This run uses the ASAP7 PDK with modified .lib files. The gates' delay, capacitance and power values were changed, so the results differ from those of the original ASAP7. The other PDK files (.lef, .gds, wire RC) are unchanged.

### config.mk
export PLATFORM = asap7
export DESIGN_NAME = irq_controller_flat
export DESIGN_NICKNAME = d
export VERILOG_FILES = /design/src/rtl/irq_controller_pkg.sv /design/src/rtl/irq_controller_if.sv /design/src/rtl/irq_controller_prio_encoder.sv /design/src/rtl/irq_controller.sv /design/src/flat_wrapper.sv
export SDC_FILE = /design/constraint.sdc
export NUM_CORES = 1
export LEC_CHECK = 0
export BC_NLDM_LIB_FILES = /design/modified/asap7sc7p5t_AO_RVT_FF_nldm_211120.lib /design/modified/asap7sc7p5t_INVBUF_RVT_FF_nldm_220122.lib /design/modified/asap7sc7p5t_OA_RVT_FF_nldm_211120.lib /design/modified/asap7sc7p5t_SIMPLE_RVT_FF_nldm_211120.lib /design/modified/asap7sc7p5t_SEQ_RVT_FF_nldm_220123.lib
export BUFFER_PORTS_ARGS = -buffer_cell BUFx2_ASAP7_75t_R
export CORE_ASPECT_RATIO = 1.2
export CORE_UTILIZATION = 42
export CORNER = BC
export CTS_CLUSTER_DIAMETER = 10
export CTS_CLUSTER_SIZE = 8
export DETAILED_ROUTE_END_ITERATION = 7
export PLACE_DENSITY = 0.7
export SYNTH_ARGS = -nofsm -noshare
export SYNTH_HDL_FRONTEND = slang
export SYNTH_HIERARCHICAL = 1
export SYNTH_MINIMUM_KEEP_SIZE = 0
export SYNTH_SLANG_ARGS = --single-unit
### constraint.sdc
# times in ps, capacitances in fF
create_clock -name clk -period 215 [get_ports clk]
set_input_delay 21.5 -clock clk [delete_from_list [all_inputs] [get_ports clk]]
set_output_delay 21.5 -clock clk [all_outputs]
set_load 2 [all_outputs]
### src/rtl/irq_controller_pkg.sv
// Shared constants and state encoding for the interrupt controller.
package irq_controller_pkg;

   localparam logic [1:0] IRQ_REG_MASK  = 2'd0;
   localparam logic [1:0] IRQ_REG_PEND  = 2'd1;
   localparam logic [1:0] IRQ_REG_EDGE  = 2'd2;
   localparam logic [1:0] IRQ_REG_CLAIM = 2'd3;

   // Sliced down to ID_W at the point of use.
   localparam logic [31:0] IRQ_SPURIOUS_ID = '1;

   typedef enum logic {
      IRQ_ST_IDLE    = 1'b0,
      IRQ_ST_SERVICE = 1'b1
   } irq_state_e;

endpackage

### src/rtl/irq_controller_if.sv
// Processor-side IRQ handshake and register bus of the interrupt controller.
interface irq_controller_if #(
   parameter int DATA_W = 32
);
   logic              IRQ;
   logic              IRQ_ACK;
   logic              EOI;
   logic              REG_WE;
   logic [1:0]        REG_ADDR;
   logic [DATA_W-1:0] REG_WDATA;
   logic [DATA_W-1:0] REG_RDATA;

   modport slave (
      output IRQ, REG_RDATA,
      input  IRQ_ACK, EOI, REG_WE, REG_ADDR, REG_WDATA
   );

   modport master (
      input  IRQ, REG_RDATA,
      output IRQ_ACK, EOI, REG_WE, REG_ADDR, REG_WDATA
   );
endinterface

### src/rtl/irq_controller_prio_encoder.sv
// Lowest-index-first priority encoder over the eligible pending vector.
module irq_prio_encoder #(
   parameter int NUM_SRC = 8,
   parameter int ID_W    = 5
) (
   input  logic [NUM_SRC-1:0] req,
   output logic               valid,
   output logic [ID_W-1:0]    id
);

   always_comb begin
      valid = 1'b0;
      id    = '0;
      // Scan downward so the lowest set index is the last one written.
      for (int i = NUM_SRC - 1; i >= 0; i--) begin
         if (req[i]) begin
            valid = 1'b1;
            id    = ID_W'(i);
         end
      end
   end

endmodule

### src/rtl/irq_controller.sv
// Interrupt controller: edge/level source latching, masking, registered IRQ and claim/EOI.
// Optional IRQ_SYNC_EN adds a 2-flop synchronizer on every SRC bit.
module irq_controller
   import irq_controller_pkg::*;
#(
   parameter int NUM_SRC = 8,
   parameter int DATA_W  = 32,
   parameter int ID_W    = 5
) (
   input  logic               clk,
   input  logic               RESET_N,
   input  logic [NUM_SRC-1:0] SRC,
   irq_controller_if.slave    bus
);

   logic [NUM_SRC-1:0] src_s;

`ifdef IRQ_SYNC_EN
   logic [NUM_SRC-1:0] sync1_q, sync2_q;

   always_ff @(posedge clk or negedge RESET_N) begin
      if (!RESET_N) begin
         sync1_q <= '0;
         sync2_q <= '0;
      end else begin
         sync1_q <= SRC;
         sync2_q <= sync1_q;
      end
   end

   assign src_s = sync2_q;
`else
   assign src_s = SRC;
`endif

   logic [NUM_SRC-1:0] mask_q, mask_d;
   logic [NUM_SRC-1:0] edge_q, edge_d;
   logic [NUM_SRC-1:0] pend_q, pend_d;
   logic [NUM_SRC-1:0] prev_q, prev_d;
   logic [ID_W-1:0]    claim_q, claim_d;
   irq_state_e         state_q, state_d;
   logic               irq_q, irq_d;

   logic [NUM_SRC-1:0] pending, eligible, rise, w1c, claim_clr;
   logic               prio_vld;
   logic [ID_W-1:0]    prio_id;
   logic [DATA_W-1:0]  rdata;
   logic               unused_wdata;

   // Level bits are live views of the source; only edge bits hold state.
   assign pending  = (edge_q & pend_q) | (~edge_q & src_s);
   assign eligible = pending & mask_q;
   assign rise     = src_s & ~prev_q;

   irq_prio_encoder #(
      .NUM_SRC (NUM_SRC),
      .ID_W    (ID_W)
   ) u_prio (
      .req   (eligible),
      .valid (prio_vld),
      .id    (prio_id)
   );

   always_comb begin
      mask_d    = mask_q;
      edge_d    = edge_q;
      state_d   = state_q;
      claim_d   = claim_q;
      prev_d    = src_s;
      w1c       = '0;
      claim_clr = '0;

      if (bus.REG_WE) begin
         case (bus.REG_ADDR)
            IRQ_REG_MASK: mask_d = bus.REG_WDATA[NUM_SRC-1:0];
            IRQ_REG_PEND: w1c    = bus.REG_WDATA[NUM_SRC-1:0];
            IRQ_REG_EDGE: edge_d = bus.REG_WDATA[NUM_SRC-1:0];
            default: ;
         endcase
      end

      case (state_q)
         IRQ_ST_IDLE: begin
            if (bus.IRQ_ACK) begin
               if (prio_vld) begin
                  claim_d   = prio_id;
                  claim_clr = NUM_SRC'(1) << prio_id;
                  state_d   = IRQ_ST_SERVICE;
               end else begin
                  claim_d = IRQ_SPURIOUS_ID[ID_W-1:0];
               end
            end
         end
         IRQ_ST_SERVICE: begin
            // EOI beats a coincident ACK; the ACK is simply not looked at here.
            if (bus.EOI) state_d = IRQ_ST_IDLE;
         end
         default: state_d = IRQ_ST_IDLE;
      endcase

      // Set wins over clear; masking with edge_q clears bits while level-type.
      pend_d = (rise | (pend_q & ~(w1c | claim_clr))) & edge_q;
      irq_d  = (|eligible) && (state_d == IRQ_ST_IDLE);
   end

   always_ff @(posedge clk or negedge RESET_N) begin
      if (!RESET_N) begin
         mask_q  <= '0;
         edge_q  <= '0;
         pend_q  <= '0;
         prev_q  <= '0;
         claim_q <= IRQ_SPURIOUS_ID[ID_W-1:0];
         state_q <= IRQ_ST_IDLE;
         irq_q   <= 1'b0;
      end else begin
         mask_q  <= mask_d;
         edge_q  <= edge_d;
         pend_q  <= pend_d;
         prev_q  <= prev_d;
         claim_q <= claim_d;
         state_q <= state_d;
         irq_q   <= irq_d;
      end
   end

   always_comb begin
      rdata = '0;
      case (bus.REG_ADDR)
         IRQ_REG_MASK: rdata[NUM_SRC-1:0] = mask_q;
         IRQ_REG_PEND: rdata[NUM_SRC-1:0] = pending;
         IRQ_REG_EDGE: rdata[NUM_SRC-1:0] = edge_q;
         default: begin
            rdata[ID_W-1:0] = claim_q;
            rdata[ID_W]     = (state_q == IRQ_ST_SERVICE);
         end
      endcase
   end

   assign bus.REG_RDATA = rdata;
   assign bus.IRQ       = irq_q;
   assign unused_wdata  = ^bus.REG_WDATA;

endmodule

### src/flat_wrapper.sv
// flat-port wrapper written by rule: the top's interface ports become plain ports
module irq_controller_flat import irq_controller_pkg::*;
#(
   parameter int NUM_SRC = 8,
   parameter int DATA_W  = 32,
   parameter int ID_W    = 5
)
  (clk, RESET_N, SRC, bus_IRQ, bus_REG_RDATA, bus_IRQ_ACK, bus_EOI, bus_REG_WE, bus_REG_ADDR, bus_REG_WDATA);
  irq_controller_if #(.DATA_W(DATA_W)) bus_i ();
  input  logic clk;
  input  logic RESET_N;
  input  logic [NUM_SRC-1:0] SRC;
  output wire logic [$bits(bus_i.IRQ)-1:0] bus_IRQ;
  output wire logic [$bits(bus_i.REG_RDATA)-1:0] bus_REG_RDATA;
  input wire logic [$bits(bus_i.IRQ_ACK)-1:0] bus_IRQ_ACK;
  input wire logic [$bits(bus_i.EOI)-1:0] bus_EOI;
  input wire logic [$bits(bus_i.REG_WE)-1:0] bus_REG_WE;
  input wire logic [$bits(bus_i.REG_ADDR)-1:0] bus_REG_ADDR;
  input wire logic [$bits(bus_i.REG_WDATA)-1:0] bus_REG_WDATA;
  assign bus_IRQ = bus_i.IRQ;
  assign bus_REG_RDATA = bus_i.REG_RDATA;
  assign bus_i.IRQ_ACK = bus_IRQ_ACK;
  assign bus_i.EOI = bus_EOI;
  assign bus_i.REG_WE = bus_REG_WE;
  assign bus_i.REG_ADDR = bus_REG_ADDR;
  assign bus_i.REG_WDATA = bus_REG_WDATA;
  irq_controller #(.NUM_SRC(NUM_SRC), .DATA_W(DATA_W), .ID_W(ID_W)) u_core (.clk(clk), .RESET_N(RESET_N), .SRC(SRC), .bus(bus_i));
endmodule
### asap7_excerpts/config.mk
# From asap7/config.mk (excerpt)
# The design's config.mk overrides what is set with ?=.
export DONT_USE_CELLS          = *x1p*_ASAP7* *xp*_ASAP7*
export DONT_USE_CELLS          += SDF* ICG*
export IO_PLACER_H             ?= M4
export IO_PLACER_V             ?= M5
export PLACE_DENSITY ?= 0.60
export MIN_ROUTING_LAYER       ?= M2
export MIN_CLK_ROUTING_LAYER   ?= M4
export MAX_ROUTING_LAYER       ?= M7
### asap7_excerpts/tech.lef
# From asap7/lef/asap7_tech_1x_201209.lef (excerpt)
LAYER M2
  TYPE ROUTING ;
  DIRECTION HORIZONTAL ;
  WIDTH 0.018 ;
  PITCH 0.045 0.036 ;
END M2
LAYER M3
  TYPE ROUTING ;
  DIRECTION VERTICAL ;
  PITCH 0.036 ;
  WIDTH 0.018 ;
END M3
LAYER M4
  TYPE ROUTING ;
  DIRECTION HORIZONTAL ;
  PITCH 0.048 ;
  WIDTH 0.024 ;
END M4
LAYER M5
  TYPE ROUTING ;
  DIRECTION VERTICAL ;
  PITCH 0.048 ;
  WIDTH 0.024 ;
END M5
LAYER M6
  TYPE ROUTING ;
  DIRECTION HORIZONTAL ;
  PITCH 0.064 ;
  WIDTH 0.032 ;
END M6
LAYER M7
  TYPE ROUTING ;
  DIRECTION VERTICAL ;
  PITCH 0.064 ;
  WIDTH 0.032 ;
  TYPE ROUTING ;
  DIRECTION VERTICAL ;
END M7
# From asap7/lef/asap7sc7p5t_28_R_1x_220121a.lef (excerpt)
SITE asap7sc7p5t
  CLASS CORE ;
  SIZE 0.054 BY 0.270 ;
END asap7sc7p5t
### asap7_excerpts/setRC.tcl
# From asap7/setRC.tcl (excerpt)
# Resistance in kohm and capacitance in fF, per um of wire. Final timing uses extracted values instead.
set_layer_rc -layer M2 -resistance 4.62311E-02 -capacitance 1.84542E-01
set_layer_rc -layer M3 -resistance 3.63251E-02 -capacitance 1.53955E-01
set_layer_rc -layer M4 -resistance 2.03083E-02 -capacitance 1.89434E-01
set_layer_rc -layer M5 -resistance 1.93005E-02 -capacitance 1.71593E-01
set_layer_rc -layer M6 -resistance 1.18619E-02 -capacitance 1.76146E-01
set_layer_rc -layer M7 -resistance 1.25311E-02 -capacitance 1.47030E-01
set_wire_rc -signal -resistance 3.23151E-02 -capacitance 1.73323E-01
set_wire_rc -clock -resistance 5.13971E-02 -capacitance 1.44549E-01
### asap7_excerpts/modified/cells.lib
/* modified .lib (not the original values) */
/* An excerpt, not the whole library; the values are the modified ones that the flow read. Cells:
   for some kinds of gate, the type with the most instances after synthesis of the first run. Some
   cells of the worst setup path after layout of the first run are included. Some of that path's
   arcs have their delay table, with only the index points near the path's slews and loads. Where
   several tables fit an arc's edges, the slowest sets its delay; tables that set no delay on this
   path are left out. Further tables are examples, with their first few index points only. Units and
   nominal conditions, the same in each file, are given once. Other cells, attributes and tables are
   omitted. */
/* /design/modified/asap7sc7p5t_AO_RVT_FF_nldm_211120.lib (modified) */
library (asap7sc7p5t_AO_RVT_FF_nldm_211120) {
  delay_model : table_lookup;
  capacitive_load_unit (1,ff);
  leakage_power_unit : "1pW";
  time_unit : "1ps";
  voltage_unit : "1V";
  nom_voltage : 0.77;
  lu_table_template (delay_template_7x7_x1) {
    variable_1 : input_net_transition;
    variable_2 : total_output_net_capacitance;
  }
  cell (AO21x1_ASAP7_75t_R) {
    area : 0.08748;
    leakage_power () {
      value : 50.0292;
    }
    pin (Y) {
      direction : output;
      function : "(A1 * A2) + (B)";
    }
    pin (A1) {
      direction : input;
      capacitance : 0.582808;
      rise_capacitance : 0.582808;
      fall_capacitance : 0.574901;
    }
    pin (A2) {
      direction : input;
      capacitance : 0.596123;
      rise_capacitance : 0.596123;
      fall_capacitance : 0.595961;
    }
    pin (B) {
      direction : input;
      capacitance : 0.596395;
      rise_capacitance : 0.589209;
      fall_capacitance : 0.596395;
    }
  }
  cell (AOI21x1_ASAP7_75t_R) {
    area : 0.11664;
    pin (Y) {
      direction : output;
      function : "(!A1 * !B) + (!A2 * !B)";
      timing () {
        related_pin : "A1";
        timing_sense : negative_unate;
        timing_type : combinational;
        cell_rise (delay_template_7x7_x1) {
          index_1 ("5, 10, 20");
          index_2 ("0.36, 0.72, 1.44");
          values ( \
            "5.7891, 6.79424, 8.70939", \
            "6.7011, 7.81851, 9.76683", \
            "7.94887, 9.23552, 11.5326" \
          );
        }
      }
    }
    pin (A1) {
      direction : input;
      capacitance : 1.1654;
      rise_capacitance : 1.14988;
      fall_capacitance : 1.1654;
    }
    pin (A2) {
      direction : input;
      capacitance : 1.02438;
      rise_capacitance : 1.02351;
      fall_capacitance : 1.02438;
    }
    pin (B) {
      direction : input;
      capacitance : 1.16712;
      rise_capacitance : 1.16712;
      fall_capacitance : 1.16478;
    }
  }
}
/* /design/modified/asap7sc7p5t_INVBUF_RVT_FF_nldm_220122.lib (modified) */
library (asap7sc7p5t_INVBUF_RVT_FF_nldm_211120) {
  lu_table_template (delay_template_7x7_x1) {
    variable_1 : input_net_transition;
    variable_2 : total_output_net_capacitance;
  }
  power_lut_template (power_template_7x7_x1) {
    variable_1 : input_transition_time;
    variable_2 : total_output_net_capacitance;
  }
  cell (BUFx2_ASAP7_75t_R) {
    area : 0.0729;
    leakage_power () {
      value : 79.1505;
    }
    pin (Y) {
      direction : output;
      function : "A";
      timing () {
        related_pin : "A";
        timing_sense : positive_unate;
        timing_type : combinational;
        cell_rise (delay_template_7x7_x1) {
          index_1 ("5, 10, 20");
          index_2 ("1.44, 2.88, 5.76");
          values ( \
            "10.6514, 12.571, 15.9749", \
            "11.9312, 13.846, 17.252", \
            "14.1994, 16.1022, 19.4995" \
          );
        }
      }
      internal_power () {
        related_pin : "A";
        rise_power (power_template_7x7_x1) {
          index_1 ("5, 10");
          index_2 ("1.44, 2.88");
          values ( \
            "0.236572, 0.247368", \
            "0.229491, 0.238892" \
          );
        }
      }
    }
    pin (A) {
      direction : input;
      capacitance : 0.519338;
      rise_capacitance : 0.519338;
      fall_capacitance : 0.519035;
    }
  }
  cell (INVx1_ASAP7_75t_R) {
    area : 0.04374;
    leakage_power () {
      value : 29.6807;
    }
    pin (Y) {
      direction : output;
      function : "!A";
      timing () {
        related_pin : "A";
        timing_sense : negative_unate;
        timing_type : combinational;
        cell_rise (delay_template_7x7_x1) {
          index_1 ("20, 40");
          index_2 ("1.44, 2.88");
          values ( \
            "7.04831, 9.80532", \
            "9.38558, 13.0788" \
          );
        }
      }
    }
    pin (A) {
      direction : input;
      capacitance : 0.868319;
      rise_capacitance : 0.868271;
      fall_capacitance : 0.868319;
    }
  }
}
/* /design/modified/asap7sc7p5t_OA_RVT_FF_nldm_211120.lib (modified) */
library (asap7sc7p5t_OA_RVT_FF_nldm_211120) {
  lu_table_template (delay_template_7x7_x1) {
    variable_1 : input_net_transition;
    variable_2 : total_output_net_capacitance;
  }
  cell (OA21x2_ASAP7_75t_R) {
    area : 0.10206;
    leakage_power () {
      value : 99.4501;
    }
    pin (Y) {
      direction : output;
      function : "(A1 * B) + (A2 * B)";
    }
    pin (A1) {
      direction : input;
      capacitance : 0.797681;
      rise_capacitance : 0.787055;
      fall_capacitance : 0.797681;
    }
    pin (A2) {
      direction : input;
      capacitance : 0.836552;
      rise_capacitance : 0.836552;
      fall_capacitance : 0.836463;
    }
    pin (B) {
      direction : input;
      capacitance : 0.820854;
      rise_capacitance : 0.820854;
      fall_capacitance : 0.811735;
    }
  }
  cell (OAI21x1_ASAP7_75t_R) {
    area : 0.11664;
    pin (Y) {
      direction : output;
      function : "(!A1 * !A2) + (!B)";
      timing () {
        related_pin : "B";
        timing_sense : negative_unate;
        timing_type : combinational;
        when : "(!A1 * A2)";
        cell_rise (delay_template_7x7_x1) {
          index_1 ("5, 10, 20");
          index_2 ("0.72, 1.44, 2.88");
          values ( \
            "4.60561, 5.65503, 7.72449", \
            "5.88577, 7.21905, 9.4268", \
            "7.65939, 9.47288, 12.3574" \
          );
        }
      }
    }
    pin (A1) {
      direction : input;
      capacitance : 1.59858;
      rise_capacitance : 1.59858;
      fall_capacitance : 1.58015;
    }
    pin (A2) {
      direction : input;
      capacitance : 1.39181;
      rise_capacitance : 1.39012;
      fall_capacitance : 1.39181;
    }
    pin (B) {
      direction : input;
      capacitance : 1.77877;
      rise_capacitance : 1.77797;
      fall_capacitance : 1.77877;
    }
  }
}
/* /design/modified/asap7sc7p5t_SIMPLE_RVT_FF_nldm_211120.lib (modified) */
library (asap7sc7p5t_SIMPLE_RVT_FF_nldm_250407) {
  lu_table_template (delay_template_7x7) {
    variable_1 : input_net_transition;
    variable_2 : total_output_net_capacitance;
  }
  power_lut_template (power_template_7x7) {
    variable_1 : input_transition_time;
    variable_2 : total_output_net_capacitance;
  }
  cell (AND2x2_ASAP7_75t_R) {
    area : 0.08748;
    cell_leakage_power : 86.82;
    leakage_power () {
      value : 86.82;
    }
    pin (Y) {
      direction : output;
      function : "(A * B)";
    }
    pin (A) {
      direction : input;
      capacitance : 0.508974;
      rise_capacitance : 0.508974;
      fall_capacitance : 0.498812;
    }
    pin (B) {
      direction : input;
      capacitance : 0.51931;
      rise_capacitance : 0.518525;
      fall_capacitance : 0.51931;
    }
  }
  cell (AND4x1_ASAP7_75t_R) {
    area : 0.10206;
    pin (Y) {
      direction : output;
      function : "(A * B * C * D)";
      timing () {
        related_pin : "D";
        timing_sense : positive_unate;
        timing_type : combinational;
        cell_fall (delay_template_7x7) {
          index_1 ("10, 20");
          index_2 ("1.44, 2.88");
          values ( \
            "13.7639, 16.9259", \
            "16.4646, 19.6202" \
          );
        }
      }
    }
    pin (A) {
      direction : input;
      capacitance : 0.591831;
      rise_capacitance : 0.590749;
      fall_capacitance : 0.591831;
    }
    pin (B) {
      direction : input;
      capacitance : 0.552473;
      rise_capacitance : 0.552473;
      fall_capacitance : 0.542984;
    }
    pin (C) {
      direction : input;
      capacitance : 0.5509;
      rise_capacitance : 0.5509;
      fall_capacitance : 0.540569;
    }
    pin (D) {
      direction : input;
      capacitance : 0.56705;
      rise_capacitance : 0.56705;
      fall_capacitance : 0.556063;
    }
  }
  cell (NAND2x1_ASAP7_75t_R) {
    area : 0.08748;
    cell_leakage_power : 43.8137;
    leakage_power () {
      value : 43.8137;
    }
    pin (Y) {
      direction : output;
      function : "(!A) + (!B)";
      timing () {
        related_pin : "B";
        timing_sense : negative_unate;
        timing_type : combinational;
        cell_fall (delay_template_7x7) {
          index_1 ("10, 20");
          index_2 ("1.44, 2.88, 5.76");
          values ( \
            "5.71326, 7.85714, 12.0096", \
            "7.07066, 9.8149, 14.1825" \
          );
        }
      }
    }
    pin (A) {
      direction : input;
      capacitance : 0.938713;
      rise_capacitance : 0.938713;
      fall_capacitance : 0.90942;
    }
    pin (B) {
      direction : input;
      capacitance : 0.940078;
      rise_capacitance : 0.938678;
      fall_capacitance : 0.940078;
    }
  }
  cell (NOR2x1_ASAP7_75t_R) {
    area : 0.08748;
    cell_leakage_power : 29.3587;
    leakage_power () {
      value : 29.3587;
    }
    pin (Y) {
      direction : output;
      function : "(!A * !B)";
      timing () {
        related_pin : "B";
        timing_sense : negative_unate;
        timing_type : combinational;
        cell_fall (delay_template_7x7) {
          index_1 ("5, 10, 20");
          index_2 ("1.44, 2.88");
          values ( \
            "6.29802, 9.18063", \
            "7.53003, 10.4407", \
            "9.484, 12.9565" \
          );
        }
      }
      internal_power () {
        related_pin : "B";
        rise_power (power_template_7x7) {
          index_1 ("5, 10, 20");
          index_2 ("0.72, 1.44");
          values ( \
            "0.582777, 0.596245", \
            "0.567803, 0.578972", \
            "0.565157, 0.570824" \
          );
        }
      }
    }
    pin (A) {
      direction : input;
      capacitance : 1.25286;
      rise_capacitance : 1.21066;
      fall_capacitance : 1.25286;
    }
    pin (B) {
      direction : input;
      capacitance : 1.26982;
      rise_capacitance : 1.26982;
      fall_capacitance : 1.26756;
    }
  }
  cell (OR2x2_ASAP7_75t_R) {
    area : 0.08748;
    cell_leakage_power : 111.071;
    leakage_power () {
      value : 111.071;
    }
    pin (Y) {
      direction : output;
      function : "(A) + (B)";
      timing () {
        related_pin : "B";
        timing_sense : positive_unate;
        timing_type : combinational;
        cell_fall (delay_template_7x7) {
          index_1 ("5, 10, 20");
          index_2 ("1.44, 2.88");
          values ( \
            "13.629, 15.6847", \
            "14.8812, 16.9405", \
            "17.4257, 19.4736" \
          );
        }
      }
    }
    pin (A) {
      direction : input;
      capacitance : 0.488001;
      rise_capacitance : 0.477284;
      fall_capacitance : 0.488001;
    }
    pin (B) {
      direction : input;
      capacitance : 0.486236;
      rise_capacitance : 0.486236;
      fall_capacitance : 0.48575;
    }
  }
  cell (TIELOx1_ASAP7_75t_R) {
    area : 0.04374;
    cell_leakage_power : 1.01739;
    leakage_power () {
      value : 1.01739;
    }
    pin (L) {
      direction : output;
      function : "0";
    }
  }
}
/* /design/modified/asap7sc7p5t_SEQ_RVT_FF_nldm_220123.lib (modified) */
library (asap7sc7p5t_SEQ_RVT_FF_nldm_220123) {
  lu_table_template (delay_template_7x7) {
    variable_1 : input_net_transition;
    variable_2 : total_output_net_capacitance;
  }
  power_lut_template (passive_power_template_7x1) {
    variable_1 : input_transition_time;
  }
  cell (DFFASRHQNx1_ASAP7_75t_R) {
    area : 0.37908;
    leakage_power () {
      value : 143.003;
    }
    pin (QN) {
      direction : output;
      function : "IQN";
      timing () {
        related_pin : "CLK";
        timing_sense : non_unate;
        timing_type : rising_edge;
        cell_fall (delay_template_7x7) {
          index_1 ("20, 40");
          index_2 ("1.44, 2.88, 5.76");
          values ( \
            "50.1468, 57.231, 68.0176", \
            "54.7912, 61.8651, 72.6604" \
          );
        }
      }
    }
    pin (CLK) {
      direction : input;
      capacitance : 0.583656;
      rise_capacitance : 0.583656;
      fall_capacitance : 0.583431;
      internal_power () {
        when : "(!D * !RESETN * !SETN * !QN)";
        rise_power (passive_power_template_7x1) {
          index_1 ("5, 10, 20");
          values ( \
            "0.28767, 0.283508, 0.279476" \
          );
        }
      }
    }
    pin (D) {
      direction : input;
      capacitance : 0.723178;
      rise_capacitance : 0.723178;
      fall_capacitance : 0.719793;
    }
    pin (RESETN) {
      direction : input;
      capacitance : 0.931374;
      rise_capacitance : 0.931374;
      fall_capacitance : 0.928351;
    }
    pin (SETN) {
      direction : input;
      capacitance : 1.35077;
      rise_capacitance : 1.34805;
      fall_capacitance : 1.35077;
    }
    ff (IQN,IQNN) {
      clear : "!SETN";
      clocked_on : "CLK";
      next_state : "!D";
      preset : "!RESETN";
    }
  }
}
(results with the modified .lib)
# Word-level counts from Yosys, hierarchy flattened
# Index checks and enable logic that the tools add are counted.
totals:
  regBits: 39
  latchBits: 0
  mem_bits_rw: 0
  romBits: 0
  out_inout_bits: 33
  memories: 0
classes:
  addsub: 0
  multipliers: 0
  div: 0
  magnitude_cmp: 0
  n_eq_ne: 2
  n_shift: 1
  n_mux: 28
  n_bitwise: 14
  reduce_logical: 6
op_table:
  columns: ["op", "count"]
  rows:
  - ["$and A8 B8 Y8", 6]
  - ["$mux W5", 8]
  - ["$mux W8", 5]
  - ["$not A8 Y8", 3]
  - ["$or A8 B8 Y8", 3]
  - ["$pmux W6 S3", 1]
  - ["$mux W1", 11]
  - ["$reduce_or A8 Y1", 1]
  - ["$shl A1 B5 Y8 const A", 1]
  - ["$pmux W2 S3", 1]
  - ["$reduce_and A2 Y1", 3]
  - ["$mux W3", 1]
  - ["$eq A2 B1 Y1 const B", 1]
  - ["$eq A2 B2 Y1 const B", 1]
  - ["$logic_not A2 Y1", 1]
  - ["$not A1 Y1", 2]
  - ["$pmux W1 S2", 1]
  - ["$logic_and A1 B1 Y1", 1]

# Logic depth before layout (Yosys ltp)
# Gate-level depths: netlist of the first run.
depth:
  word_depth: 21
  mapped_depth: 11
  depth_no_buf: 11

# Cells and area by module
# Netlist of the first run, hierarchy kept.
modules_own_cells:
  columns: ["mod", "n_inst", "cells_each", "area_per_inst_um2", "seq_area_each_um2"]
  rows:
  - ["irq_controller", 1, 236, 33.374, 14.784]
  - ["irq_prio_encoder", 1, 20, 1.633, 0.000]

# Worst setup path after synthesis of the first run
# Ideal clock, no wire load.
synth_path:
  path_kind: "register -> register"
  from: "register u_core.edge_q[2]"
  to: "register u_core.pend_q[6]"
  setup_ps: 16.8
  t_arrival_ps: 230.1
  path_slack_ps: -31.8
  path_stages_with_launch: 12
  period_less_slack_ps: 246.8
  cell_sequence: "DFFASRHQNx1 -> INVx1 -> NAND2x1 -> OAI21x1 -> NOR2x1 -> OR2x2 -> OR3x2 -> OR5x1 -> AND4x1 -> AND2x2 -> AO221x1 -> AOI21x1"
synth_rtl:
  columns: ["element", "line_no", "rtl"]
  rows:
  - ["start: declaration", "irq_controller.sv:37", "logic [NUM_SRC-1:0] edge_q, edge_d;"]
  - ["start signal: assignment", "irq_controller.sv:117", "edge_q <= edge_d;"]
  - ["$not A8 Y8", "irq_controller.sv:51", "assign pending = (edge_q & pend_q) | (~edge_q & src_s);"]
  - ["$and A8 B8 Y8", "irq_controller.sv:51", null]
  - ["$or A8 B8 Y8 *", "irq_controller.sv:51", null]
  - ["$and A8 B8 Y8 *", "irq_controller.sv:52", "assign eligible = pending & mask_q;"]
  - ["via u_core.eligible[2]", "irq_controller.sv:44", "logic [NUM_SRC-1:0] pending, eligible, rise, w1c, claim_clr;"]
  - ["$mux W1 * (3 in a row)", "irq_controller_prio_encoder.sv:16", "if (req[i]) begin"]
  - ["via u_core.prio_vld", "irq_controller.sv:45", "logic prio_vld;"]
  - ["$mux W8 *", "irq_controller.sv:85", "if (prio_vld) begin"]
  - ["$mux W8 *", "irq_controller.sv:84", "if (bus.IRQ_ACK) begin"]
  - ["$mux W8 *", "irq_controller.sv:82", "case (state_q)"]
  - ["$or A8 B8 Y8 *", "irq_controller.sv:102", "pend_d = (rise | (pend_q & ~(w1c | claim_clr))) & edge_q;"]
  - ["$not A8 Y8 *", "irq_controller.sv:102", null]
  - ["$and A8 B8 Y8 *", "irq_controller.sv:102", null]
  - ["$or A8 B8 Y8 *", "irq_controller.sv:102", null]
  - ["$and A8 B8 Y8 *", "irq_controller.sv:102", null]
  - ["via u_core.pend_d[6]", "irq_controller.sv:38", "logic [NUM_SRC-1:0] pend_q, pend_d;"]
  - ["end signal: assignment", "irq_controller.sv:118", "pend_q <= pend_d;"]
  - ["end: declaration", "irq_controller.sv:38", null]
# Mark *: on every way through the listed nets, which the timed path passes. The rest lies on a longest branch.
# A chain may end at the register's enable or synchronous reset.

# Worst setup path after layout of the first run
layout_path:
  from: "register u_core.edge_q[3]"
  to: "register u_core.pend_q[4]"
layout_rtl:
  columns: ["element", "line_no"]
  rows:
  - ["$not A8 Y8", "irq_controller.sv:51"]
  - ["$and A8 B8 Y8", "irq_controller.sv:51"]
  - ["$or A8 B8 Y8 *", "irq_controller.sv:51"]
  - ["$and A8 B8 Y8 *", "irq_controller.sv:52"]
  - ["via u_core.eligible[3]", "irq_controller.sv:44"]
  - ["$mux W1 * (4 in a row)", "irq_controller_prio_encoder.sv:16"]
  - ["via u_core.prio_vld", "irq_controller.sv:45"]
  - ["$mux W8 *", "irq_controller.sv:85"]
  - ["$mux W8 *", "irq_controller.sv:84"]
  - ["$mux W8 *", "irq_controller.sv:82"]
  - ["$or A8 B8 Y8 *", "irq_controller.sv:102"]
  - ["$not A8 Y8 *", "irq_controller.sv:102"]
  - ["$and A8 B8 Y8 *", "irq_controller.sv:102"]
  - ["$or A8 B8 Y8 *", "irq_controller.sv:102"]
  - ["$and A8 B8 Y8 *", "irq_controller.sv:102"]
  - ["via u_core.pend_d[4]", "irq_controller.sv:38"]
# Marks and branches as above.

# The excerpt's cells in the synthesized netlist of the first run
synth_cell_usage:
  columns: ["lib_cell", "count", "area_um2"]
  rows:
  - ["DFFASRHQNx1", 39, 14.784]
  - ["BUFx2", 28, 2.041]
  - ["INVx1", 28, 1.225]
  - ["NOR2x1", 23, 2.012]
  - ["AO21x1", 21, 1.837]
  - ["NAND2x1", 17, 1.487]
  - ["AOI21x1", 15, 1.750]
  - ["OA21x2", 9, 0.919]
  - ["AND2x2", 8, 0.700]
  - ["AND4x1", 5, 0.510]
  - ["OAI21x1", 4, 0.467]
  - ["OR2x2", 3, 0.262]
  - ["TIELOx1", 2, 0.087]
  - ["types not in the excerpt (22)", 54, 6.926]
  - ["total", 256, 35.007]

# Cell delays on the worst setup path of the routed design of the first run
# Loads are pin plus wire capacitance. Wire resistance can move a delay away from a plain table lookup.
layout_path_start:
  path_kind: "register -> register"
  launch_clk_at_ps: 31.6
layout_arcs:
  columns: ["lib_cell", "pins", "edges", "wire_delay_in_ps", "in_slew_ps", "load_cap_fF", "cell_delay_ps"]
  rows:
  - ["DFFASRHQNx1", "CLK->QN", "rise->fall", 0.0, 22.3, 1.72, 52.0]
  - ["INVx1", "A->Y", "fall->rise", 0.2, 23.4, 2.70, 9.9]
  - ["NAND2x1", "B->Y", "rise->fall", 0.2, 13.2, 1.84, 6.7]
  - ["OAI21x1", "B->Y", "fall->rise", 0.1, 9.6, 2.18, 8.1]
  - ["NOR2x1", "B->Y", "rise->fall", 0.3, 19.3, 1.48, 9.4]
  - ["OR2x2", "B->Y", "fall->fall", 0.1, 13.1, 1.58, 15.8]
  - ["OR3x2", "A->Y", "fall->fall", 0.1, 7.0, 1.45, 19.5]
  - ["OR5x1", "E->Y", "fall->fall", 0.1, 8.5, 1.83, 30.6]
  - ["AND4x1", "D->Y", "fall->fall", 0.3, 15.2, 2.78, 18.0]
  - ["AND2x4", "A->Y", "fall->fall", 0.2, 14.7, 3.48, 15.6]
  - ["AO221x1", "B2->Y", "fall->fall", 0.8, 7.7, 1.33, 21.7]
  - ["AOI21x1", "A1->Y", "fall->rise", 0.2, 11.8, 0.80, 8.3]
layout_capture:
  t_arrival_ps: 249.9
  t_required_ps: 233.4
  path_slack_ps: -16.5

(results with the modified .lib)
==> results of run 1 <==
-- power by group through the flow --
stage	clock network [W]	registers (W)	logic, W
3_5_place_dp	0	0.000298	0.000407
4_1_cts	0.000152	0.000292	0.000418
6_report	0.000149	0.000292	0.000431
3_3_place_gp	0	0.000297	0.000404
2_1_floorplan	0	0.000301	0.000308
5_1_grt	0.000159	0.000295	0.000448
-- repair_timing --
item	4_1_cts	5_1_grt
hold buffers	24	1
hold endpoints to repair	31	5
resized for setup	0	3
setup buffers	0	3
pin swaps	1	11
endpoints found under the setup margin	9	9
-- critical path, stage by stage, from the launching register on --
cell         delay (ps)
DFFASRHQNx1          52
INVx1                10
NAND2x1               7
OAI21x1               8
NOR2x1                9
OR2x2                16
OR3x2                20
OR5x1                31
AND4x1               18
AND2x4               16
AO221x1              22
AOI21x1               8
-- flip-flops by register name, summed over array words and instances (netlist names) --
register,count
u_core/edge_q,8
u_core/mask_q,8
u_core/pend_q,8
u_core/prev_q,8
u_core/claim_q,5
u_core/bus.IRQ,1
u_core/state_q,1
-- cells in the mapped netlist --
cell type     n
NAND2x1      17
TIEHIx1       1
BUFx3         1
OAI21x1       4
OR3x2         1
AO221x2       1
INVx3         1
OR3x1         1
AND2x2        8
AOI21x1      15
INVx2         1
DFFASRHQNx1  39
AOI211x1      1
OAI22x1       4
OR4x1         1
AO221x1      10
NAND2x2       2
NOR2x2        2
OA21x2        9
BUFx4f        5
OA31x2        1
TIELOx1       2
OA222x2       4
AO21x1       21
AND3x1        8
BUFx2        28
OR2x2         3
OA211x2       3
OR5x1         1
BUFx6f        3
AND2x4        1
NAND3x1       1
NOR2x1       23
INVx1        28
AND4x1        5
-- how the worst min path moves through the flow --
stage                             end  slack [ps]  depth (start not counted)
finish               u_core/prev_q[5]           4                          3
global route         u_core/prev_q[4]           3                          3
CTS                  u_core/prev_q[5]           3                          3
detailed placement   u_core/prev_q[5]          22                          1
global placement     u_core/prev_q[5]          22                          1
floorplan           u_core/claim_q[0]          -7                          0
-- routing by layer --
| metal | vias to the layer above | wire length (um) | part of all wire, % |
|---|---|---|---|
| M4 | 33 | 55 | 7.9 |
| M2 | 1448 | 250 | 36 |
| M5 | 0 | 36 | 5.2 |
| M1 | 1010 | - | - |
| M6 | 0 | 0 | 0 |
| M7 | - | 0 | 0 |
| M3 | 145 | 356 | 51 |
-- layout make-up --
| class | instances | area [um^2] | area share (%) |
|---|---|---|---|
| clock buffer | 7 | 0.539 | 1.22 |
| clock inverter | 1 | 0.0583 | 0.132 |
| inverter | 30 | 1.36 | 3.07 |
| multi-input combinational | 147 | 15.7 | 35.5 |
| sequential | 39 | 14.8 | 33.4 |
| tap | 72 | 2.10 | 4.75 |
| tie | 65 | 2.84 | 6.43 |
| timing repair buffer | 86 | 6.82 | 15.4 |
-- logic make-up (layout without fill, tap and decap cells) --
| group | after synthesis | after routing |
|---|---|---|
| buf+inv | 67 | 124 |
| simple gates | 74 | 74 |
| compound gates | 73 | 73 |
| other cells | 3 | 65 |
| flops | 39 | 39 |
-- per-stage QoR --
step | total power (W) | hold slack, ps | utilization (%)
6_report | 0.000872 | 3.80 | 55.0
5_1_grt | 0.000902 | 2.80 | 55.0
4_1_cts | 0.000862 | 3.09 | 54.4
3_5_place_dp | 0.000705 | 21.6 | 51.5
3_3_place_gp | 0.000701 | 21.6 | 51.5
2_1_floorplan | 0.000609 | -7.39 | -
==> run_results.csv, run 1 <==
group,metric,value,unit
status,status,"complete, but fails checks",
status,violations,"negative setup slack",
cells_and_area,postLayoutCellArea,44.2,um^2
die,io_pins,80,
die,rows,36,
place,gp_congestion,0.554,
clock_tree,cts_tree,"done",
place,place_inst,411,
die,fp.coreArea,80.3,um^2
grt,grt_util_m2,14.7,%
run,cap_violations,0,
pwr,p_seq_share,33.5,%
grt,m3_usage,15.0,%
timing,max_slew_margin,59.0,%
cells_and_area,diodes,0,
grt,busiest_layer,"M3",
die,die-area,124,um^2
place,port-buffer-count,31,
pwr,cellLeakagePower,16.1,nW
logic_synthesis,synthTopCellsByArea,"DFFASRHQNx1 42%, BUFx2 5.8%, NOR2x1 5.7%",
timing,hold_viol_final,0,
worst_setup_path,crit_type,"flop to flop",
grt,grt_max_degree,40,
worst_setup_path,cp_data_required_time,233,ps
pwr,ir_worst_vdd,5.19,mV
grt,grt_use_total,7.10,%
logic_synthesis,synth_xor_area_share,0,%
pwr,switchingPower,0.000347,W
logic_synthesis,yosysWarnings,34,
timing,setup_violations,9,
worst_setup_path,cp-startpoint,"u_core/edge_q[3]",
logic_synthesis,syn-cell-area,35.0,um^2
clock_tree,clockBufferDepth,2,
cells_and_area,layout-drive-gt1-share,34.9,%
die,die_y,12.0,um
detailed_routing,via_per_inst,5.90,
pwr,p_int,0.000526,W
worst_setup_path,crit_arrival,250,ps
place,dp_hpwl,550,um
worst_setup_path,reg2reg_slack,-16,ps
logic_synthesis,yosys.cell_types.count,35,
grt,grt_pass1_vias,2507,
logic_synthesis,synth-seq-area-share,42.2,%
worst_setup_path,end_kind,"flop",
hold_path,hp-start,"SRC[5]",
logic_synthesis,synth_adder_area_share,0,%
clock_tree,clk_latency,33,ps
cells_and_area,nets,421,
timing,skew,3.88,ps
timing,min_period_over_period,108,%
grt,grt_use_m4,1.89,%
grt,grt_first_pass_wirelength,1160,um
worst_setup_path,worstPathMaxFanout,4,
worst_setup_path,worstReg2RegEnd,"u_core/pend_q[4]",
cells_and_area,area_growth,26.3,%
detailed_routing,drt_iter0_markers,74,
timing,fin_ws,-16.5,ps
worst_setup_path,setup.worst_path.end,"u_core/pend_q[4]",
hold_path,hold_class,"primary input to flop",
worst_setup_path,r2r-start,"u_core/edge_q[3]",
cells_and_area,layout.cells.non_filler,447,
cells_and_area,final_cell_mix,"61 x BUFx2, 39 x DFFASRHQNx1, 39 x TIEHIx1",
clock_tree,clock-root-buffer,"BUFx2",
die,start_util,43.6,%
pwr,power_frac_clock,17.1,%
timing,worstMarginPinSlew,131,ps
pwr,swShare,39.7,%
detailed_routing,ant_nets,0,
logic_synthesis,yosysTopAreaCellShare,42.2,%
clock_tree,clk_pin_slew,23,ps
logic_synthesis,synthSimpleGateAreaFrac,19.9,%
detailed_routing,drt-total-wl,698,um
logic_synthesis,avgSynthCellArea,0.137,um^2
timing,tns,-134,ps
detailed_routing,drt-pass1-iter-count,3,
place,pre_cts_slack,-9.81,ps
logic_synthesis,syn_inst,256,
logic_synthesis,ys_ff_latch,39,
timing,min_period,231,ps
die,die_w,10.3,um
cells_and_area,nFillCells,450,
detailed_routing,wl_per_cell,1.56,um
detailed_routing,drc,0,
clock_tree,h-tree-depth,2,
logic_synthesis,synth_compound_area_share,24.6,%
pwr,p_comb_share,49.4,%
logic_synthesis,yosys.area.top_type,"DFFASRHQNx1",
worst_setup_path,crit_path_start_kind,"flop",
logic_synthesis,synth_comb_area_leader,"compound AO/OA/AOI/OAI gates",
timing,fmax,4320,MHz
clock_tree,numCtsBuffers,5,
cells_and_area,mostFrequentLayoutCell,"BUFx2",
worst_setup_path,rr_worst_depth,11,
pwr,power.density,19700,mW/mm^2
grt,grt-ovfl-total,0,
place,placed_area,41.3,um^2
clock_tree,cts.sinks,39,
detailed_routing,vias,2636,
timing,grt_setup_unrepaired,"true",
timing,maxSlewViolCount,0,
No activity file was read; power rests on OpenSTA's default activity.
==> inputs of run 2 (changes only) <==
--- a/config.mk
+++ b/config.mk
@@ -7,7 +7,7 @@
 export LEC_CHECK = 0
 export BC_NLDM_LIB_FILES = /design/modified/asap7sc7p5t_AO_RVT_FF_nldm_211120.lib /design/modified/asap7sc7p5t_INVBUF_RVT_FF_nldm_220122.lib /design/modified/asap7sc7p5t_OA_RVT_FF_nldm_211120.lib /design/modified/asap7sc7p5t_SIMPLE_RVT_FF_nldm_211120.lib /design/modified/asap7sc7p5t_SEQ_RVT_FF_nldm_220123.lib
 export BUFFER_PORTS_ARGS = -buffer_cell BUFx2_ASAP7_75t_R
-export CORE_ASPECT_RATIO = 1.2
+export CORE_ASPECT_RATIO = 0.7
 export CORE_UTILIZATION = 42
 export CORNER = BC
 export CTS_CLUSTER_DIAMETER = 10
@@ -16,6 +16,4 @@
 export PLACE_DENSITY = 0.7
 export SYNTH_ARGS = -nofsm -noshare
 export SYNTH_HDL_FRONTEND = slang
-export SYNTH_HIERARCHICAL = 1
-export SYNTH_MINIMUM_KEEP_SIZE = 0
 export SYNTH_SLANG_ARGS = --single-unit
(results with the modified .lib)
==> run 2 against run 1 <==
Net effect: the run now ends clean; clock skew down 0.55 ps; global-route usage up 0.45 points; via count down 2.4%; largest power group unchanged; maximum frequency up 18%; final cell count down 7.8%; critical endpoint is now bus_REG_RDATA[0].
==> run_results.csv, run 2 <==
group,metric,value,unit
status,status,"completed",
logic_synthesis,yosys.area.top_type,"DFFASRHQNx1",
timing,hold_viol_final,0,
clock_tree,clk_latency,36,ps
worst_setup_path,setup.worst_path.end,"bus_REG_RDATA[0]",
logic_synthesis,synth_commonest_cells,"38 x DFFASRHQNx1, 33 x BUFx2, 25 x AO21x1",
timing,whs,1.15,ps
clock_tree,post-cts-setup-buffers,0,
cells_and_area,mostFrequentLayoutCell,"BUFx2",
clock_tree,h-tree-depth,2,
detailed_routing,ant_nets,0,
detailed_routing,drc,0,
detailed_routing,wl_m3,312,um
logic_synthesis,avgSynthCellArea,0.136,um^2
worst_setup_path,end_kind,"primary output",
clock_tree,cts_resized,0,
logic_synthesis,ys.flop_type,"DFFASRHQNx1",
grt,grt-ovfl-total,0,
place,dp_hpwl,562,um
worst_setup_path,slowest_stage,"DFFASRHQNx1",
cells_and_area,final_cell_mix,"59 x BUFx2, 38 x DFFASRHQNx1, 38 x TIEHIx1",
worst_setup_path,cp_cell_sequence,"NAND2x1, OA21x2, AO32x1, AO21x1, BUFx2",
worst_setup_path,reg2reg_slack,21,ps
worst_setup_path,worstPathMaxFanout,6,
grt,grt_first_pass_wirelength,1180,um
logic_synthesis,yosys.cell_types.count,38,
timing,min_period_over_period,91.3,%
cells_and_area,nFillCells,462,
worst_setup_path,crit_path_start_kind,"flop",
place,gp_congestion,0.559,
worst_setup_path,slowest_delay,68,ps
timing,skew,3.33,ps
logic_synthesis,syn-cell-area,35.0,um^2
die,die_w,12.9,um
timing,setup_violations,0,
logic_synthesis,synth_adder_area_share,0,%
worst_setup_path,worstReg2RegEnd,"u_core.claim_q[0]",
logic_synthesis,yosysWarnings,1,
worst_setup_path,rr_worst_depth,6,
logic_synthesis,synth_compound_area_share,24.9,%
logic_synthesis,synthSimpleGateAreaFrac,23.3,%
logic_synthesis,synth.most_common_cell,"DFFASRHQNx1",
detailed_routing,via_per_inst,6.25,
detailed_routing,m4_length,63,um
detailed_routing,drt-pass1-iter-count,4,
timing,maxSlewViolCount,0,
timing,grt_setup_unrepaired,"false",
logic_synthesis,async_reset_ff_share,100,%
place,port-buffer-count,31,
clock_tree,clk_pin_slew,18,ps
logic_synthesis,synth_xor_area_share,0,%
timing,tns,0,ps
clock_tree,numCtsBuffers,5,
cells_and_area,area_growth,20.5,%
pwr,power.density,20000,mW/mm^2
grt,grt_max_degree,23,
worst_setup_path,crit_arrival,175,ps
logic_synthesis,yosysTopAreaCellShare,41.1,%
clock_tree,holdBufCountCts,28,
hold_path,hold_class,"primary input to flop",
detailed_routing,drt_iter0_markers,66,
worst_setup_path,cp-startpoint,"u_core.edge_q[0]",
detailed_routing,drt-total-wl,733,um
pwr,ir_worst_vdd,7.22,mV
die,io_pins,80,
clock_tree,cts_tree,"done",
die,die-area,124,um^2
cells_and_area,multi_input_area,16.9,um^2
logic_synthesis,synthTopCellsByArea,"DFFASRHQNx1 41%, BUFx2 6.9%, AO21x1 6.2%",
logic_synthesis,ys_ff_latch,38,
clock_tree,cts.sinks,38,
worst_setup_path,r2r-start,"u_core.edge_q[1]",
cells_and_area,seqCellArea,14.4,um^2
cells_and_area,diodes,0,
detailed_routing,wl_per_cell,1.78,um
timing,min_period,196,ps
clock_tree,clockBufferDepth,2,
timing,max_slew_margin,69.9,%
cells_and_area,post-route-util,51.4,%
die,die_y,9.64,um
timing,worstMarginPinSlew,96.4,ps
logic_synthesis,synth_comb_area_leader,"compound AO/OA/AOI/OAI gates",
logic_synthesis,synth-seq-area-share,41.1,%
run,cap_violations,0,
cells_and_area,layout-drive-gt1-share,37.9,%
grt,grt_use_total,7.55,%
pwr,cellLeakagePower,15.8,nW
grt,grt_pass1_vias,2439,
detailed_routing,vias,2574,
die,rows,28,
worst_setup_path,cp_data_required_time,194,ps
die,fp.coreArea,82.1,um^2
timing,fmax,5090,MHz
detailed_routing,wl_m2,319,um
cells_and_area,nets,402,
clock_tree,clock-root-buffer,"BUFx4",
die,start_util,42.7,%
worst_setup_path,crit_type,"flop to primary output",
logic_synthesis,syn_inst,258,
==> run 2: cell types whose count changed after synthesis, moves of 5 or more <==
cell     previous run  this run
OA33x2              0         5
AOI21x1            15        10
AND2x2              8        18
BUFx2              28        33
INVx1              28        18
BUFx4f              5         0
AO221x1            10         2
AND4x1              5         0
==> run 2: per-layer routing <==
layer  GRT usage [%]  vias to the layer above  share of wire, %
M7                 0                        -                 0
M6                 0                        0                 0
M5              2.54                        0               5.0
M4              2.32                       42               8.6
M3              13.2                      140                43
M2              19.1                     1407                44
M1                 -                      985                 -
==> run 2: per-stage QoR <==
step | instance area, um^2 | cells | setup slack [ps] | total power [W]
6_report | 42.2 | 412 | 18.7 | 0.000845
5_1_grt | 42.2 | 412 | 13.7 | 0.000875
2_1_floorplan | 37.6 | 318 | 30.1 | 0.000600
3_5_place_dp | 39.4 | 376 | 22.6 | 0.000653
3_3_place_gp | 39.4 | 376 | 23.8 | 0.000650
4_1_cts | 42.2 | 412 | 20.2 | 0.000848
==> run 2: cells by family (layout without fill, tap and decap cells) <==
group | count (synthesis) | after routing
buffers and inverters | 56 | 94
DFF | 38 | 38
AOI/OAI and AO/OA | 77 | 77
and+or+nand+nor | 85 | 85
other | 2 | 62
==> run 2: area by class of cell <==
class	count	share of cell area (%)
tap	56	3.87
inverter	21	2.28
clock inverter	1	0.138
clock buffer	7	1.76
timing repair buffer	65	11.4
tie	62	6.42
multi-input combinational	162	40.0
sequential	38	34.1
==> run 2: worst min-delay path by stage <==
stage / start / to / slack (ps) / cells past startpoint
floorplan: RESET_N / u_core.claim_q[0] / -7 / 0
global placement: SRC[7] / u_core.prev_q[7] / 21 / 1
detailed placement: SRC[7] / u_core.prev_q[7] / 22 / 1
CTS: bus_IRQ_ACK / u_core.claim_q[3] / 1 / 3
global route: SRC[0] / u_core.prev_q[0] / 1 / 3
finish: SRC[0] / u_core.prev_q[0] / 1 / 3
==> run 2: where the power goes <==
part           switching, W  internal, W
Clock             0.0000983    0.0000864
Sequential        0.0000579     0.000241
Combinational      0.000175     0.000186
==> run 2: critical path: cells and delay by family, from the launching register on <==
kind	cells	cell delay, ps
buffers and inverters	1	12
DFF	1	68
and+or+nand+nor	1	13
AOI/OAI and AO/OA	3	44
==> inputs of run 3 (changes only) <==
==> constraint.sdc (replaced) <==
# times in ps, capacitances in fF
create_clock -name clk -period 215 [get_ports clk]
set_input_delay 43 -clock clk [delete_from_list [all_inputs] [get_ports clk]]
set_output_delay 43 -clock clk [all_outputs]
set_load 1 [all_outputs]
(results with the modified .lib)
==> run 3 against run 2 <==
Net effect: register-to-register slack better by 2 ps; power is 0.59% lower; final cell count decreased by 5.1%; clock-buffer cell count unchanged; maximum frequency is 6.7% lower; critical path depth shrank 1; clock power hardly changed; sequential power fell by 2%; critical endpoint is now bus_REG_RDATA[5]; largest power group unchanged.
==> run_results.csv, run 3 (same netlist as run 2, synthesis figures left out) <==
group,metric,value,unit
grt,grt-ovfl-total,0,
detailed_routing,via_per_inst,6.43,
timing,min_period,210,ps
detailed_routing,drc,0,
timing,skew,2.70,ps
worst_setup_path,cp_data_required_time,172,ps
timing,hold_viol_final,0,
worst_setup_path,reg2reg_slack,22,ps
worst_setup_path,slowest_stage,"DFFASRHQNx1",
clock_tree,cts_tree,"done",
die,die_w,12.9,um
timing,grt_setup_unrepaired,"false",
hold_path,hp-start,"SRC[6]",
worst_setup_path,worstPathMaxFanout,4,
grt,m3_usage,12.4,%
place,gp_congestion,0.554,
grt,grt_use_m4,2.51,%
die,die_y,9.64,um
detailed_routing,drt-total-wl,726,um
cells_and_area,layout-drive-gt1-share,34.3,%
run,cap_violations,0,
detailed_routing,drt-pass1-iter-count,4,
detailed_routing,wl_m2,303,um
timing,tns,0,ps
cells_and_area,postLayoutCellArea,41.0,um^2
clock_tree,clockBufferDepth,2,
clock_tree,holdBufCountCts,0,
timing,fmax,4760,MHz
cells_and_area,diodes,0,
grt,busiest_layer,"M2",
hold_path,holdPathEnd,"u_core.prev_q[6]",
grt,grt_max_degree,24,
cells_and_area,area_growth,17.2,%
detailed_routing,drt_iter0_markers,39,
die,rows,28,
pwr,p_seq_share,35.0,%
timing,min_period_over_period,97.8,%
grt,grt_first_pass_wirelength,1120,um
clock_tree,numCtsBuffers,5,
status,status,"completed",
pwr,switchingPower,0.000324,W
detailed_routing,m4_length,82,um
worst_setup_path,crit_arrival,167,ps
timing,setup_violations,0,
pwr,p_int,0.000516,W
die,fp.coreArea,82.1,um^2
worst_setup_path,cp_cell_sequence,"AND2x2, OA33x2, OAI21x1, BUFx3",
cells_and_area,nets,381,
hold_path,hold_path_depth,1,
cells_and_area,layout.cells.non_filler,391,
clock_tree,clk_pin_slew,16,ps
timing,maxSlewViolCount,0,
pwr,p_comb_share,42.9,%
hold_path,hold_class,"primary input to flop",
detailed_routing,wl_per_cell,1.86,um
place,placed_area,39.7,um^2
detailed_routing,ant_nets,0,
worst_setup_path,worstReg2RegEnd,"u_core.claim_q[0]",
die,die-area,124,um^2
place,port-buffer-count,31,
clock_tree,clk_latency,35,ps
timing,worstMarginPinSlew,85.6,ps
pwr,power_frac_clock,22.1,%
pwr,power.density,20500,mW/mm^2
worst_setup_path,cp_num_buf_inv,1,
timing,max_slew_margin,73.2,%
worst_setup_path,crit_type,"flop to primary output",
detailed_routing,wl_m3,298,um
worst_setup_path,rr_worst_depth,7,
worst_setup_path,slowest_delay,62,ps
clock_tree,cts.sinks,38,
grt,grt_use_total,7.32,%
pwr,ir_worst_vdd,6.21,mV
pwr,cellLeakagePower,15.5,nW
place,dp_hpwl,574,um
die,io_pins,80,
worst_setup_path,crit_path_start_kind,"flop",
pwr,swShare,38.6,%
clock_tree,h-tree-depth,2,
clock_tree,clock-root-buffer,"BUFx4",
grt,grt_util_m2,18.5,%
detailed_routing,vias,2515,
die,start_util,42.7,%
worst_setup_path,end_kind,"primary output",
grt,grt_pass1_vias,2324,
worst_setup_path,critPathTopFamily,"flip-flops",
worst_setup_path,r2r-start,"u_core.edge_q[1]",
cells_and_area,final_cell_mix,"38 x DFFASRHQNx1, 38 x TIEHIx1, 30 x BUFx2",
place,place_inst,378,
-- run 3: layer usage --
metal / up-vias / part of all wire [%]
M2: 1347 / 42
M7: - / 0
M3: 182 / 41
M4: 41 / 11
M5: 2 / 5.4
M6: 0 / 0.14
M1: 943 / -
-- run 3: worst max-delay path by stage --
| stage | startpoint | end | slack [ps] | cells after the start |
|---|---|---|---|---|
| 2_1_floorplan | u_core.edge_q[2] | u_core.pend_q[6] | 30 | 6 |
| 3_3_place_gp | u_core.edge_q[4] | u_core.pend_q[5] | 23 | 6 |
| 3_5_place_dp | u_core.edge_q[4] | u_core.pend_q[5] | 24 | 6 |
| 4_1_cts | u_core.edge_q[5] | bus_REG_RDATA[5] | 0.8 | 5 |
| 5_1_grt | u_core.edge_q[3] | bus_REG_RDATA[3] | 0.2 | 4 |
| 6_report | u_core.mask_q[5] | bus_REG_RDATA[5] | 5 | 4 |
-- run 3: metrics by stage --
stage	setup WS [ps]	util, %	hold slack [ps]	power (W)
after global routing	0.214	50.0	2.97	0.000868
after floorplan	30.1	-	14.1	0.000591
after global placement	23.5	48.3	40.6	0.000643
final	4.72	50.0	3.28	0.000840
after detailed placement	24.4	48.3	41.3	0.000646
after CTS	0.821	49.5	4.06	0.000834
-- run 3: repair_timing --
action / in CTS / in global routing
setup buffers: 2 / 3
setup endpoints to repair: 1 / 3
gates resized for setup: 0 / 3
pin swaps: 0 / 1
hold endpoints to repair: 0 / 0
-- run 3: power by group through the flow --
stage | sequential, W | clock [W] | combinational [W]
CTS | 0.000296 | 0.000188 | 0.000350
global route | 0.000298 | 0.000194 | 0.000376
detailed placement | 0.000303 | 0 | 0.000343
floorplan | 0.000290 | 0 | 0.000300
finish | 0.000294 | 0.000185 | 0.000360
global placement | 0.000302 | 0 | 0.000341
-- run 3: area by class of cell --
cell class,count,area (um^2)
Multi-Input combinational cell,162,17.0
Timing Repair Buffer,44,3.53
Clock inverter,1,0.0583
Tie cell,62,2.71
Sequential cell,38,14.4
Inverter,21,0.962
Fill cell,468,41.0
Tap cell,56,1.63
Clock buffer,7,0.744
-- run 3: worst reg2reg max path: stages (launching register included) --
cell         delay [ps]
DFFASRHQNx1          45
BUFx3                15
OR2x2                17
AO21x2               19
OA31x2               27
AND5x2               31
NOR2x2               10
AOI22x1              12
